**src/rtl/conware_pkg.sv**
```systemverilog
// Shared definitions for the conware stream blocks: FSM states, default
// geometry and a counter-width helper.
package conware_pkg;

    typedef enum logic {
        IDLE = 1'b0,
        SEND = 1'b1
    } state_t;

    localparam int DEFAULT_DWIDTH = 32;
    localparam int DEFAULT_WIDTH  = 8;
    localparam int DEFAULT_HEIGHT = 8;

    // A counter over n items needs clog2(n) bits, but never fewer than one.
    function automatic int cntBits(input int n);
        return (n > 1) ? $clog2(n) : 1;
    endfunction

endpackage

```
**src/rtl/buffer2axis_if.sv**
```systemverilog
// AXI4-Stream master bus carrying rendered pixels downstream.
interface buffer2axis_if
    import conware_pkg::*;
#(
    parameter int DWIDTH = DEFAULT_DWIDTH
);

    logic [DWIDTH-1:0] TDATA;
    logic              TVALID;
    logic              TREADY;
    logic              TLAST;

    modport master (
        output TDATA,
        output TVALID,
        output TLAST,
        input  TREADY
    );

    modport slave (
        input  TDATA,
        input  TVALID,
        input  TLAST,
        output TREADY
    );

endinterface

```
**src/rtl/cell2color.sv**
```systemverilog
// Maps one cell state to its pixel color; shared by the conware stream blocks.
module cell2color
    import conware_pkg::*;
#(
    parameter int DWIDTH = DEFAULT_DWIDTH
) (
    input  logic              i_bit,
    input  logic [DWIDTH-1:0] i_alive,
    input  logic [DWIDTH-1:0] i_dead,
    output logic [DWIDTH-1:0] o_pixel
);

    assign o_pixel = i_bit ? i_alive : i_dead;

endmodule

```
**src/rtl/buffer2axis.sv**
```systemverilog
// Serialises one row of cell states into AXI4-Stream pixels, one beat per
// cell, with TLAST on the final pixel of every HEIGHT-row frame.
module buffer2axis
    import conware_pkg::*;
#(
    parameter int DWIDTH = DEFAULT_DWIDTH,
    parameter int WIDTH  = DEFAULT_WIDTH,
    parameter int HEIGHT = DEFAULT_HEIGHT
) (
    input  logic              clk,
    input  logic              rst,
    input  logic [DWIDTH-1:0] alive_color,
    input  logic [DWIDTH-1:0] dead_color,
    input  logic [WIDTH-1:0]  in_data,
    input  logic              in_valid,
    output logic              in_ready,
    buffer2axis_if.master     M_AXIS
);

    localparam int PW = cntBits(WIDTH);
    localparam int RW = cntBits(HEIGHT);
    localparam logic [PW-1:0] LAST_PIX = PW'(WIDTH - 1);
    localparam logic [RW-1:0] LAST_ROW = RW'(HEIGHT - 1);

    state_t             r_state;
    state_t             w_stateNext;
    logic               w_beat;
    logic               w_capture;
    logic [PW-1:0]      r_pixCnt;
    logic [RW-1:0]      r_rowCnt;
    logic [WIDTH-1:0]   r_row;
    logic [DWIDTH-1:0]  r_alive;
    logic [DWIDTH-1:0]  r_dead;
    logic [DWIDTH-1:0]  w_pixel;

    always_comb begin
        w_stateNext = r_state;
        w_beat      = 1'b0;
        w_capture   = 1'b0;
        case (r_state)
            IDLE: begin
                if (in_valid) begin
                    w_capture   = 1'b1;
                    w_stateNext = SEND;
                end
            end
            SEND: begin
                if (M_AXIS.TREADY) begin
                    w_beat = 1'b1;
                    if (r_pixCnt == LAST_PIX) begin
                        w_stateNext = IDLE;
                    end
                end
            end
            default: w_stateNext = IDLE;
        endcase
    end

    always_ff @(posedge clk) begin
        if (rst) begin
            r_state <= IDLE;
        end else begin
            r_state <= w_stateNext;
        end
    end

    // Row and colors are frozen at capture so input changes never reach a row in flight.
    always_ff @(posedge clk) begin
        if (rst) begin
            r_pixCnt <= '0;
            r_rowCnt <= '0;
            r_row    <= '0;
            r_alive  <= '0;
            r_dead   <= '0;
        end else if (w_capture) begin
            r_pixCnt <= '0;
            r_row    <= in_data;
            r_alive  <= alive_color;
            r_dead   <= dead_color;
        end else if (w_beat) begin
            if (r_pixCnt == LAST_PIX) begin
                r_pixCnt <= '0;
                r_rowCnt <= (r_rowCnt == LAST_ROW) ? '0 : r_rowCnt + 1'b1;
            end else begin
                r_pixCnt <= r_pixCnt + 1'b1;
            end
        end
    end

    cell2color #(
        .DWIDTH (DWIDTH)
    ) u_cell2color (
        .i_bit   (r_row[r_pixCnt]),
        .i_alive (r_alive),
        .i_dead  (r_dead),
        .o_pixel (w_pixel)
    );

    // Outputs depend only on registered state, never on TREADY or in_valid.
    assign in_ready      = (r_state == IDLE);
    assign M_AXIS.TVALID = (r_state == SEND);
    assign M_AXIS.TDATA  = (r_state == SEND) ? w_pixel : '0;
    assign M_AXIS.TLAST  = (r_state == SEND) && (r_pixCnt == LAST_PIX) && (r_rowCnt == LAST_ROW);

endmodule
```
**src/flat_wrapper.sv**
```systemverilog
// flat-port wrapper written by rule: the top's interface ports become plain ports
module buffer2axis_flat import conware_pkg::*;
#(
    parameter int DWIDTH = DEFAULT_DWIDTH,
    parameter int WIDTH  = DEFAULT_WIDTH,
    parameter int HEIGHT = DEFAULT_HEIGHT
)
  (clk, rst, alive_color, dead_color, in_data, in_valid, in_ready, M_AXIS_TDATA, M_AXIS_TVALID, M_AXIS_TLAST, M_AXIS_TREADY);
  buffer2axis_if #(.DWIDTH(DWIDTH)) M_AXIS_i ();
  input  logic clk;
  input  logic rst;
  input  logic [DWIDTH-1:0] alive_color;
  input  logic [DWIDTH-1:0] dead_color;
  input  logic [WIDTH-1:0] in_data;
  input  logic in_valid;
  output logic in_ready;
  output wire logic [$bits(M_AXIS_i.TDATA)-1:0] M_AXIS_TDATA;
  output wire logic [$bits(M_AXIS_i.TVALID)-1:0] M_AXIS_TVALID;
  output wire logic [$bits(M_AXIS_i.TLAST)-1:0] M_AXIS_TLAST;
  input wire logic [$bits(M_AXIS_i.TREADY)-1:0] M_AXIS_TREADY;
  assign M_AXIS_TDATA = M_AXIS_i.TDATA;
  assign M_AXIS_TVALID = M_AXIS_i.TVALID;
  assign M_AXIS_TLAST = M_AXIS_i.TLAST;
  assign M_AXIS_i.TREADY = M_AXIS_TREADY;
  buffer2axis #(.DWIDTH(DWIDTH), .WIDTH(WIDTH), .HEIGHT(HEIGHT)) u_core (.clk(clk), .rst(rst), .alive_color(alive_color), .dead_color(dead_color), .in_data(in_data), .in_valid(in_valid), .in_ready(in_ready), .M_AXIS(M_AXIS_i));
endmodule
```
**config.mk**
```make
export PLATFORM = asap7
export DESIGN_NAME = buffer2axis_flat
export DESIGN_NICKNAME = d
export VERILOG_FILES = /design/src/rtl/conware_pkg.sv /design/src/rtl/buffer2axis_if.sv /design/src/rtl/cell2color.sv /design/src/rtl/buffer2axis.sv /design/src/flat_wrapper.sv
export SDC_FILE = /design/constraint.sdc
export NUM_CORES = 1
export LEC_CHECK = 0
export ABC_AREA = 1
export BUFFER_PORTS_ARGS = -buffer_cell BUFx2_ASAP7_75t_R
export CORE_ASPECT_RATIO = 2
export CORE_MARGIN = 1
export CORE_UTILIZATION = 43
export CORNER = TC
export CTS_CLUSTER_DIAMETER = 50
export DETAILED_ROUTE_END_ITERATION = 6
export PLACE_DENSITY = 0.76
export SLEW_MARGIN = 20
export SYNTH_ARGS = -nofsm -noshare
export SYNTH_HDL_FRONTEND = slang
export SYNTH_SLANG_ARGS = --single-unit
```
**constraint.sdc**
```tcl
# times in ps, capacitances in fF
create_clock -name clk -period 210 [get_ports clk]
set_input_delay 10.5 -clock clk [delete_from_list [all_inputs] [get_ports clk]]
set_output_delay 10.5 -clock clk [all_outputs]
set_load 0.5 [all_outputs]
```
======== Word-level counts from Yosys, hierarchy flattened ========
Index checks and enable logic that the tools add are counted.
W data, S select, Z words.
operators by class
  multiplexer cells ....................... 13
  $lt $le $gt $ge ......................... 1
  $add $sub $neg .......................... 2
  reduce and logical (&&, ||, !) cells .... 4
  bitwise logic cells ..................... 2
  eq/ne operators ......................... 2
operators with widths
  cell                   number
  $mux W32               2
  $mux W1                7
  $add A3 B1 Y3 const B  2
  $eq A3 B3 Y1 const B   2
  $mux W3                2
  $lt A3 B4 Y1 const B   1
  $bmux W1 S3            1
  $reduce_and A3 Y1      1
  $logic_and A1 B1 Y1    2
  $not A1 Y1             2
  $pmux W1 S2            1
  $reduce_or A2 Y1       1
storage, ports and cells
  flip-flop bits (word level) ............. 79
  word-level logic and storage cells ...... 30
  output and inout bits ................... 35

======== Logic depth before layout (Yosys ltp) ========
Gate-level depths: netlist (run 1).
  depth after elaboration ................. 4
  depth in mapped cells ................... 8

======== Hierarchy ========
From an unflattened synthesis (run 1), not the netlist that was laid out.
unflattened totals
  cells, all modules ...................... 511
  area total of the unflattened synthesis .. 64.881 sq um
by module, submodules not included
  module       instances  seq. area each (sq um)  area an instance (sq um)  cells each
  buffer2axis  1          23.036                  51.307                    407
  cell2color   1          0.000                   13.574                    104

======== Worst setup path before layout (run 1) ========
No wires, ideal clock.
  kind .................................... register -> output
  start point ............................. reg u_core.r_pixCnt[0]
  end point ............................... out M_AXIS_TDATA[10]
  data arrival time ....................... 215.0 ps
  required time ........................... 199.5 ps
  slack ................................... -15.5 ps
  stages on the path, launching flop included .. 9
  path buffers ............................ 2
  path through ............................ DFFHQNx1 > BUFx12f > INVx8 > NOR2x1 > OAI21x1 > AOI21x1 > BUFx4 > OAI21x1 > AOI21x1
on the way
  cells in the longest elaborated chain, start to end .. 4
ends and longest elaborated chain
  item                           line                RTL
  from (decl)                    buffer2axis.sv:29   logic [PW-1:0] r_pixCnt;
  from (signal assigned)         buffer2axis.sv:85   r_pixCnt <= r_pixCnt + 1'b1;
  $bmux W1 S3                    buffer2axis.sv:93   .i_bit (r_row[r_pixCnt]),
  $mux W1 (implied by the code)  buffer2axis.sv:93
  $mux W32                       cell2color.sv:13    assign o_pixel = i_bit ? i_alive : i_dead;
  $mux W32                       buffer2axis.sv:102  assign M_AXIS.TDATA = (r_state == SEND) ? w_pixel : '0;
  to (decl)                      flat_wrapper.sv:17  output wire logic [$bits(M_AXIS_i.TDATA)-1:0] M_AXIS_TDATA;
No other way between the ends. The select of a mux whose other input is x is not followed.

======== Worst setup path in the final report (run 1) ========
  start point ............................. reg u_core.r_pixCnt[0]
  end point ............................... out M_AXIS_TDATA[18]
The elaborated chain is that of the path after synthesis.

==> summary.txt, run 1 <==
Synthesis
  – Cell Area, Synth: 63.6 um^2
  – Synth cell types: 28
  – Syn avg cell area: around 0.13 um^2
  – Ys flop type: DFFHQNx1
  – Area fraction of the dominant cell type after synthesis: a little over a third
  – Synth warnings: 1
  – #FFs+latches synth: 79
  – Top post-synthesis cells by area: DFFHQNx1 (36%), OA21x2 (22%), NAND3x1 (8.1%)
  – Cell count after synthesis: between 400 and 500
  – Dominant cell type by area after synthesis: DFFHQNx1
  – Register area share after synthesis: between 30% and 40%
  – Syn nets: 570
  – Fraction of registers with async set/reset: 0%

Timing
  – Tightest Pin Transition: a little over 90 ps
  – Fmax: about 3000 MHz
  – Unrepaired setup endpoints after global routing: true
  – Rel. slew slack: 71.4%
  – Final Worst Setup Slack: -125 ps
  – Final Hold Violating Endpoints: 0
  – Post-route minimum period: ~340 ps
  – Max Slew Vio Count: 0
  – # setup viols final: ~110
  – Tcrit/Tclk final: 160%
  – Worst clock skew: between 3 and 4 ps

Job
  – Max-Cap Viols: 0

Route
  – Pre-Repair DR Iteration Count: 4
  – Vias per cell: slightly above 6
  – Final wirelength: a little under 2 mm
  – Number of remaining DRC errors: 0
  – DR vias: 6133
  – Drt wl/cell: approximately 2.0 um
  – Number of antenna-violating nets in the routed design: 0
  – DRT iter0 DRCs: between 50 and 60

Finish
  – Share of post-route cells with drive strength above 1: between 60% and 70%
  – Synthesis-to-layout area growth: 60.9%
  – Diodes inserted: 0
  – Final Util: a little over two thirds
  – Nets: 943

Clock tree
  – CTS buffer count: 9
  – CTS tree: built
  – Clock buffer depth: 2
  – Skew-Pair Late Insertion Delay: ~64 ps
  – Clk pin slew, worst setup/hold paths: approximately 24 ps
  – H-Tree Depth: 3
  – Root Driver: BUFx4
  – Clock Sinks: 79

Place
  – Port-buffer cells: between 100 and 150
  – Detailed Place HPWL: about 1.1 mm
  – Gpl congestion: around 0.55

Worst setup path
  – Critical Path Fanout Max: 16
  – Crit start category: register
  – Critical path type: register to primary output
  – Crit-path cells: BUFx6f, NOR2x2, INVx2, AOI21x1, OAI21x1, BUFx10, NAND3x1, AOI21x1, BUFx2
  – Crit path DAT: about 320 ps
  – Slowest CP cell: DFFHQNx1
  – CP dominant cell by count: AOI21x1
  – Reg2Reg Setup Slack: -52 ps
  – Critical path endpoint category: primary output
  – CP Data Required Time: roughly 200 ps
  – Largest stage delay, worst path: about 65 ps

Global routing
  – Gr usage total: just under 10%
  – Grt total ovfl: 0
  – Largest net degree at the start of global routing: 38
  – Vias in the first global route: 5562
  – First-pass GRT wire length: between 2 and 3 mm

Run status
  – Violations in the final reports: negative setup slack
  – Status: complete, but fails checks

Floorplanning
  – Io pins: about 110
  – Die ar.: between 200 and 250 um^2
  – Initial core utilization: 43.8%
  – Die X: ~11 um
  – Die height: between 15 and 20 um
  – Core Rows: 63
  – Core Area: roughly 150 um^2

Power
  – Worst VDD drop: 6550 uV
  – Overall power: about 1.2 mW
  – Static Leakage: approximately 100 nW
  – PwrDens: around 12000 nW/um^2

Min path
  – Hold WC Path Type: input port to register
-- critical path, delay by kind of cell (launching register included) --
kind / cells / cell delay, ps
buffers and inverters: 4 / 99
flip-flops: 1 / 65
AO/OA/AOI/OAI: 3 / 44
AND/OR/NAND/NOR: 2 / 43
-- kinds of logic after synthesis --
logic type                synth area share (%)
and+or+nand+nor                           13.6
buffers and inverters                     12.2
xor gates and xnor gates                 0.756
DFF                                       36.2
AOI/OAI and AO/OA                         37.3
-- worst paths after layout --
path,cells after the start,end,from
setup / recovery,9,M_AXIS_TDATA[18],u_core.r_pixCnt[0]
hold / removal,5,u_core.r_rowCnt[2],rst
setup reg to reg,10,u_core.r_rowCnt[2],u_core.r_pixCnt[0]
hold reg to reg,3,u_core.r_rowCnt[2],u_core.r_rowCnt[2]
-- cell usage after synthesis (3+ instances only) --
cell / instances
NAND2x1: 11
AND3x1: 3
XOR2x2: 3
AOI21x1: 40
BUFx2: 20
OA21x2: 139
DFFHQNx1: 79
INVx1: 77
BUFx3: 12
BUFx6f: 6
NAND3x1: 32
OAI21x1: 38
NAND2x2: 3
OA211x2: 3
NOR2x1: 8
NOR2x2: 4
-- area by class of cell --
cell class                      instances  area (um^2)
Fill cell                             631         42.8
Timing Repair Buffer                  402         35.8
Multi-Input combinational cell        292         33.5
Sequential cell                        79         23.1
Inverter                               82         3.98
Tap cell                              126         3.67
Clock buffer                           14         2.00
Clock inverter                          2        0.175
Timing Repair inverter                  1        0.146
-- power breakdown --
part,total (mW),internal (mW),switching (mW)
registers,0.493,0.481,0.0116
logic,0.391,0.225,0.166
clock network,0.350,0.186,0.164
total,1.23,0.892,0.342
-- sequential cells by signal, indices dropped and copies added, names as in the netlist --
signal	flops
u_core.r_pixCnt	3
u_core.r_alive	32
u_core.r_dead	32
u_core.M_AXIS.TVALID	1
u_core.r_row	8
u_core.r_rowCnt	3
-- placed cells by master, fill, tap and decap left out, types with 3 or more instances in the layout --
cell type  netlist  routed
BUFx10           0       6
NAND2x2          3       5
BUFx6f           6      30
INVx3            2       3
INVx8            1       3
NOR2x1           8       6
BUFx4            2      10
AOI21x1         40      40
BUFx2           20     309
OA211x2          3       3
INVx1           77      71
NAND2x1         11       9
BUFx12f          1      16
NAND3x1         32      31
NOR2x2           4       6
XOR2x2           3       3
OA21x2         139     139
AND3x1           3       3
BUFx3           12      39
BUFx4f           1       5
DFFHQNx1        79      78
INVx2            2       6
OAI21x1         38      38
-- metal layers --
layer / up-vias / wire, um / global-route usage, % / part of all wire, %
M1: 2370 / - / - / -
M2: 3294 / 594 / 16.2 / 30
M3: 358 / 1140 / 23.9 / 58
M4: 111 / 127 / 2.33 / 6.4
M5: 0 / 108 / 4.60 / 5.5
M6: 0 / 0 / 0 / 0
M7: - / 0 / 0 / 0
-- what timing repair did --
| item | 4_1_cts | 5_1_grt |
|---|---|---|
| setup endpoints to repair | 111 | 113 |
| endpoints found under the hold margin | 79 | 69 |
| hold buffers | 150 | 69 |
| setup buffers | 4 | 13 |
| gates cloned | 2 | 20 |
| pin swaps | 7 | 10 |
| gates resized for setup | 37 | 82 |
-- through the flow --
step	setup slack, ps	area, um^2	instances	hold slack (ps)	TNS, ps
final	-125	102	998	7.38	-7389
after global routing	-135	102	998	5.78	-8034
after CTS	-116	90.5	896	-3.04	-3939
after detailed placement	-44.0	75.5	724	37.9	-1871
after global placement	-37.3	75.5	724	37.9	-1562
after floorplan	-10.3	63.8	494	21.3	-316
Note: power is estimated with default switching activity, not from simulation.
==> run 2: changes to the inputs <==
--- a/config.mk
+++ b/config.mk
@@ -7,7 +7,7 @@
 export LEC_CHECK = 0
 export ABC_AREA = 1
 export BUFFER_PORTS_ARGS = -buffer_cell BUFx2_ASAP7_75t_R
-export CORE_ASPECT_RATIO = 2
+export CORE_ASPECT_RATIO = 1.75
 export CORE_MARGIN = 1
 export CORE_UTILIZATION = 43
 export CORNER = TC
==> summary.txt, run 2 (synthesis results as in run 1) <==
Min path
  – Hold wc startpoint: dead_color[2]
  – Hold WC Path Type: input port to register
  – WHS Path Cells: 4 (-1)

Timing
  – Max Slew Vio Count: 0 (unchanged)
  – Unrepaired setup endpoints after global routing: true
  – Fmax: 2990 MHz (about the same)
  – Worst clock skew: 3.53 ps (+0.184 ps)
  – Post-route minimum period: 335 ps (-0.0800 ps)
  – WHS: 3.11 ps (-4.27 ps)
  – Rel. slew slack: 67.2% (-4.2 points)
  – # setup viols final: 114 (+0.88%)
  – Final Hold Violating Endpoints: 0 (unchanged)
  – Tightest Pin Transition: 105 ps (+13.4 ps)
  – Final Worst Setup Slack: -125 ps (+0.0800 ps)
  – Tcrit/Tclk final: 160% (about the same)

Worst setup path
  – Critical Path Source: u_core.r_pixCnt[0]
  – Largest stage delay, worst path: 65 ps (about the same)
  – Crit-path cells: BUFx6f, NOR2x2, INVx2, AOI21x1, OAI21x1, BUFx6f, BUFx12f, NAND3x1, AOI21x1, BUFx2
  – Critical Path Fanout Max: 9 (-7)
  – CP Data Required Time: 200 ps (about the same)
  – Slowest CP cell: DFFHQNx1
  – Critical path endpoint category: primary output
  – Reg2reg start: u_core.M_AXIS.TVALID
  – Crit start category: register
  – Crit path DAT: 325 ps (about the same)
  – Critical path type: register to primary output
  – Number of cells on the worst reg-to-reg path: 7 (-3)

Global routing
  – First-pass GRT wire length: 2.59 mm (+2.5%)
  – Grt total ovfl: 0 (unchanged)
  – Vias in the first global route: 5703 (+2.5%)
  – Largest net degree at the start of global routing: 45 (+18%)
  – Gr usage total: 10.1% (+0.26 points)

Floorplanning
  – Io pins: 111 (unchanged)
  – Initial core utilization: 43.8% (-0.075 points)
  – Die X: 11.2 um (+5.6%)
  – Die ar.: 203 um^2 (-0.51%)
  – Core Rows: 59 (-6.3%)
  – Core Area: 145 um^2 (+0.17%)
  – Die height: 18.1 um (-5.8%)

Finish
  – Commonest non-fill, non-tap cell in the layout: BUFx2
  – Nets: 937 (-0.64%)
  – Diodes inserted: 0 (unchanged)
  – Regs by FF count: u_core.r_alive: 32 flops, u_core.r_dead: 32 flops, u_core.r_row: 8 flops
  – Synthesis-to-layout area growth: 65.8%
  – Non-filler cells, final: 984 (-1.4%)
  – Share of post-route cells with drive strength above 1: 68.7% (+0.59 points)
  – Commonest non-fill, non-tap cells in the layout: BUFx2 (295), OA21x2 (139), DFFHQNx1 (78)
  – Final Util: 72.6% (+2.0 points)

Job
  – Max-Cap Viols: 0 (unchanged)

Power
  – Clock power frac: 31.4% (+3.0 points)
  – Switch share: 26.2% (-1.5 points)
  – Total internal power: 976 uW (+9.4%)
  – Logic pwr share: 31.3% (-0.4 points)
  – Overall power: 1.32 mW (+7.2%)
  – Static Leakage: 109 nW (+6.6%)
  – Part of the power in registers: 37.3% (-2.6 points)
  – Psw: 347 uW (+1.4%)
  – Worst VDD drop: 6250 uV (-4.6%)
  – PwrDens: 12500 nW/um^2 (+4.0%)

Place
  – Inst Count DP: 718 (-0.83%)
  – Port-buffer cells: 110 (unchanged)
  – Gpl congestion: 0.544 (-0.27%)
  – Detailed Place HPWL: 1.02 mm (-3.8%)

Run status
  – Status: complete, but fails checks
  – Violations in the final reports: negative setup slack

Clock tree
  – Skew-Pair Late Insertion Delay: 63 ps (about the same)
  – CTS tree: built
  – H-Tree Depth: 3 (unchanged)
  – Clock Sinks: 79 (unchanged)
  – Root Driver: BUFx4
  – CTS buffer count: 9 (unchanged)
  – Clock buffer depth: 2 (unchanged)
  – Clk pin slew, worst setup/hold paths: 25 ps (about the same)

Route
  – Vias per cell: 6.13 (-0.23%)
  – Final wirelength: 1.97 mm (+0.10%)
  – DRT iter0 DRCs: 73 (+30%)
  – Drt wl/cell: 2.00 um (+1.5%)
  – WL M3: 1.13 mm (-0.70%)
  – Number of antenna-violating nets in the routed design: 0 (unchanged)
  – DR vias: 6033 (-1.6%)
  – Pre-Repair DR Iteration Count: 4 (unchanged)
  – M4 Routed Length: 134 um (+5.5%)
  – M2 wire length: 599 um (+0.84%)
  – Number of remaining DRC errors: 0 (unchanged)
-- run 2: cell count changes in the layout (fill, tap and decap cells not counted), moves of 2 or more --
cell,before,now
BUFx10,6,2
NAND3x2,1,12
BUFx2,309,295
BUFx12f,16,29
INVx1,71,73
NAND3x1,31,20
BUFx24,1,3
-- run 2: power groups by stage --
stage | sequential (mW) | clock [mW] | combinational, mW
global route | 0.495 | 0.429 | 0.427
finish | 0.493 | 0.415 | 0.414
detailed placement | 0.511 | 0 | 0.250
global placement | 0.511 | 0 | 0.248
floorplan | 0.509 | 0 | 0.194
CTS | 0.493 | 0.417 | 0.337
-- run 2: cell type report --
cell class              count  area, um^2
flip-flops and latches     79        23.1
well taps                 118        3.44
inverters                  82        3.94
clock buffers              15        2.62
repair inverters            1       0.117
clock inverters             1      0.0729
multi-input cells         293        35.0
fillers                   588        39.9
repair buffers            395        37.2
-- run 2: worst paths after layout --
| kind | to | slack, ps |
|---|---|---|
| worst max-delay path | M_AXIS_TDATA[20] | -125 |
| worst min-delay path | u_core.r_dead[2] | 3 |
| worst max register to register | u_core.r_pixCnt[0] | -33 |
| worst min register to register | u_core.r_rowCnt[2] | 78 |
-- run 2: stage by stage --
step | instance area (um^2) | setup slack, ps | setup TNS (ps)
detailed placement | 75.3 | -52.6 | -2068
global placement | 75.3 | -45.9 | -1791
finish | 106 | -125 | -5796
global route | 106 | -139 | -6500
floorplan | 63.8 | -10.3 | -316
CTS | 93.8 | -118 | -3895
-- run 2: critical path, delay by kind of cell (launching register included) --
kind            cells  cell delay (ps)
buf+inv             5              115
flops               1               65
compound gates      3               42
simple gates        2               34
-- run 2: per-layer routing --
metal	GRT usage [%]	share of wire (%)
M2	17.7	30
M3	24.3	57
M4	2.17	6.8
M5	4.09	5.3
M6	0	0
M7	0	0
-- run 2: timing repair --
item | in CTS | in global routing
hold endpoints to repair | 79 | 53
hold buffers | 151 | 53
setup endpoints to repair | 112 | 112
pin swaps | 9 | 22
gates cloned | 10 | 16
resized for setup | 71 | 84
setup buffers | 7 | 14
==> run 3: changes to the inputs <==
--- a/config.mk
+++ b/config.mk
@@ -9,11 +9,11 @@
 export BUFFER_PORTS_ARGS = -buffer_cell BUFx2_ASAP7_75t_R
 export CORE_ASPECT_RATIO = 1.75
 export CORE_MARGIN = 1
-export CORE_UTILIZATION = 43
+export CORE_UTILIZATION = 45
 export CORNER = TC
 export CTS_CLUSTER_DIAMETER = 50
 export DETAILED_ROUTE_END_ITERATION = 6
-export PLACE_DENSITY = 0.76
+export PLACE_DENSITY = 0.79
 export SLEW_MARGIN = 20
 export SYNTH_ARGS = -nofsm -noshare
 export SYNTH_HDL_FRONTEND = slang
==> summary.txt, run 3 (synthesis results as in run 1) <==
Run status
  – Status: complete, but fails checks
  – Violations in the final reports: negative setup slack

Route
  – Vias per cell: 6.04 (-1.5%)
  – Number of antenna-violating nets in the routed design: 0 (unchanged)
  – WL M3: 919 um (-19%)
  – Drt wl/cell: 1.75 um (-12%)
  – Pre-Repair DR Iteration Count: 4 (unchanged)
  – M4 Routed Length: 106 um (-21%)
  – DRT iter0 DRCs: 57 (-22%)
  – Final wirelength: 1.67 mm (-15%)
  – Number of remaining DRC errors: 0 (unchanged)
  – DR vias: 5738 (-4.9%)
  – M2 wire length: 518 um (-14%)

Finish
  – Multi-input gate area: 32.9 um^2 (-6.0%)
  – Synthesis-to-layout area growth: 48.9%
  – Nets: 907 (-3.2%)
  – Commonest non-fill, non-tap cells in the layout: BUFx2 (310), OA21x2 (139), DFFHQNx1 (78)
  – Diodes inserted: 0 (unchanged)
  – Final Util: 69.1% (-3.5 points)
  – Register Area: 23.1 um^2 (unchanged)
  – Regs by FF count: u_core.r_alive: 32 flops, u_core.r_dead: 32 flops, u_core.r_row: 8 flops
  – Commonest non-fill, non-tap cell in the layout: BUFx2
  – Share of post-route cells with drive strength above 1: 65.9% (-2.8 points)
  – Fillers: 607 (+3.2%)

Timing
  – Rel. slew slack: 55.3% (-12 points)
  – Post-route minimum period: 331 ps (-3.70 ps)
  – Unrepaired setup endpoints after global routing: true
  – Fmax: 3020 MHz (+1.1%)
  – Worst clock skew: 3.93 ps (+0.400 ps)
  – Tightest Pin Transition: 143 ps (+38.3 ps)
  – Tcrit/Tclk final: 158% (-1.8 points)
  – Final Worst Setup Slack: -121 ps (+3.70 ps)
  – Max Slew Vio Count: 0 (unchanged)
  – Final Hold Violating Endpoints: 0 (unchanged)
  – # setup viols final: 54 (-53%)
  – Total negative slack: -3839 ps (+1957 ps)

Clock tree
  – CTS buffer count: 9 (unchanged)
  – Root Driver: BUFx4
  – H-Tree Depth: 3 (unchanged)
  – Clk pin slew, worst setup/hold paths: 27 ps (+2 ps)
  – Skew-Pair Late Insertion Delay: 65 ps (about the same)
  – Clock buffer depth: 2 (unchanged)
  – CTS tree: built
  – Clock Sinks: 79 (unchanged)

Floorplanning
  – Die height: 17.7 um (-2.0%)
  – Die X: 11.0 um (-1.8%)
  – Die ar.: 195 um^2 (-3.8%)
  – Io pins: 111 (unchanged)
  – Initial core utilization: 46.4% (+2.6 points)
  – Core Rows: 57 (-3.4%)
  – Core Area: 137 um^2 (-5.7%)

Worst setup path
  – Slowest CP cell: DFFHQNx1
  – Critical path type: register to primary output
  – CP dominant cell by count: AOI21x1
  – Crit-path cells: BUFx6f, NOR2x2, INVx2, AOI21x1, OAI21x1, BUFx10, NAND3x1, AOI21x1, BUFx2
  – Critical path buffers and inverters: 4 (-1)
  – Critical Path Fanout Max: 18 (+9)
  – Critical path endpoint category: primary output
  – CP top delay family: buffers and inverters
  – Largest stage delay, worst path: 56 ps (-9 ps)
  – Crit start category: register
  – CP Data Required Time: 200 ps (about the same)
  – Crit path DAT: 321 ps (-4 ps)

Place
  – Pre-CTS setup slack: -44.0 ps (+8.60 ps)
  – Gpl congestion: 0.550 (+1.0%)
  – Port-buffer cells: 110 (unchanged)
  – Detailed Place HPWL: 1.04 mm (+1.4%)

Power
  – Static Leakage: 89.6 nW (-17%)
  – Worst VDD drop: 5280 uV (-15%)
  – PwrDens: 12800 nW/um^2 (+2.2%)

Global routing
  – Largest net degree at the start of global routing: 40 (-11%)
  – Grt total ovfl: 0 (unchanged)
  – Gr usage total: 9.83% (-0.24 points)
  – First-pass GRT wire length: 2.49 mm (-4.1%)
  – Vias in the first global route: 5474 (-4.0%)

Job
  – Max-Cap Viols: 0 (unchanged)

Min path
  – Hold WC Path Type: input port to register
==> run 3: cell types whose count changed in the layout (fill, tap and decap cells not counted), moves of 4 or more <==
cell and change:
NAND3x2 -12, NAND3x1 +12, BUFx3 -4, BUFx2 +15, BUFx12f -29, BUFx6f -10
==> run 3: final timing paths <==
path / startpoint / end / slack, ps / depth (start not counted)
worst max-delay path: u_core.r_pixCnt[0] / M_AXIS_TDATA[18] / -121 / 9
worst min-delay path: dead_color[30] / u_core.r_dead[30] / 2 / 4
worst max register to register: u_core.r_pixCnt[0] / u_core.r_rowCnt[0] / -31 / 8
worst min register to register: u_core.r_rowCnt[2] / u_core.r_rowCnt[2] / 79 / 3
==> run 3: worst min-delay path, delay by kind of cell <==
family,cells,cell delay [ps]
compound gates,1,23
buf+inv,3,52
==> run 3: final cells by class <==
| cell class | count | area share, % |
|---|---|---|
| Multi-Input combinational cell | 291 | 34.7 |
| Timing Repair Buffer | 368 | 30.8 |
| Sequential cell | 79 | 24.3 |
| Inverter | 82 | 4.05 |
| Tap cell | 114 | 3.51 |
| Clock buffer | 13 | 2.32 |
| Clock inverter | 3 | 0.308 |
==> run 3: per-layer routing <==
metal | up-vias | part of all wire (%) | GRT usage [%]
M1 | 2298 | - | -
M2 | 3016 | 31 | 17.3
M3 | 309 | 55 | 22.4
M4 | 111 | 6.4 | 2.41
M5 | 2 | 7.0 | 5.29
M6 | 2 | 0.060 | 0
M7 | - | 0.18 | 0
==> run 3: power by group <==
group          switching [mW]  leakage [nW]  total (mW)  internal [mW]
Combinational           0.146          68.3       0.330          0.184
Sequential             0.0116          17.9       0.493          0.481
Clock                   0.171          3.48       0.391          0.220
==> run 3: what timing repair did <==
item,in CTS,in global routing
pin swaps,4,4
hold endpoints to repair,79,70
hold buffers,147,71
endpoints found under the setup margin,75,78
resized for setup,22,7
setup buffers,0,0
==> run 3: per-stage QoR <==
step           cells  power (mW)  instance area (um^2)  hold slack, ps
2_1_floorplan    494       0.703                  63.8            21.3
3_3_place_gp     716       0.760                  75.6            34.9
3_5_place_dp     716       0.763                  75.6            35.1
4_1_cts          879        1.19                  89.4           -18.4
5_1_grt          950        1.24                  94.8           -1.09
6_report         950        1.21                  94.8            1.89
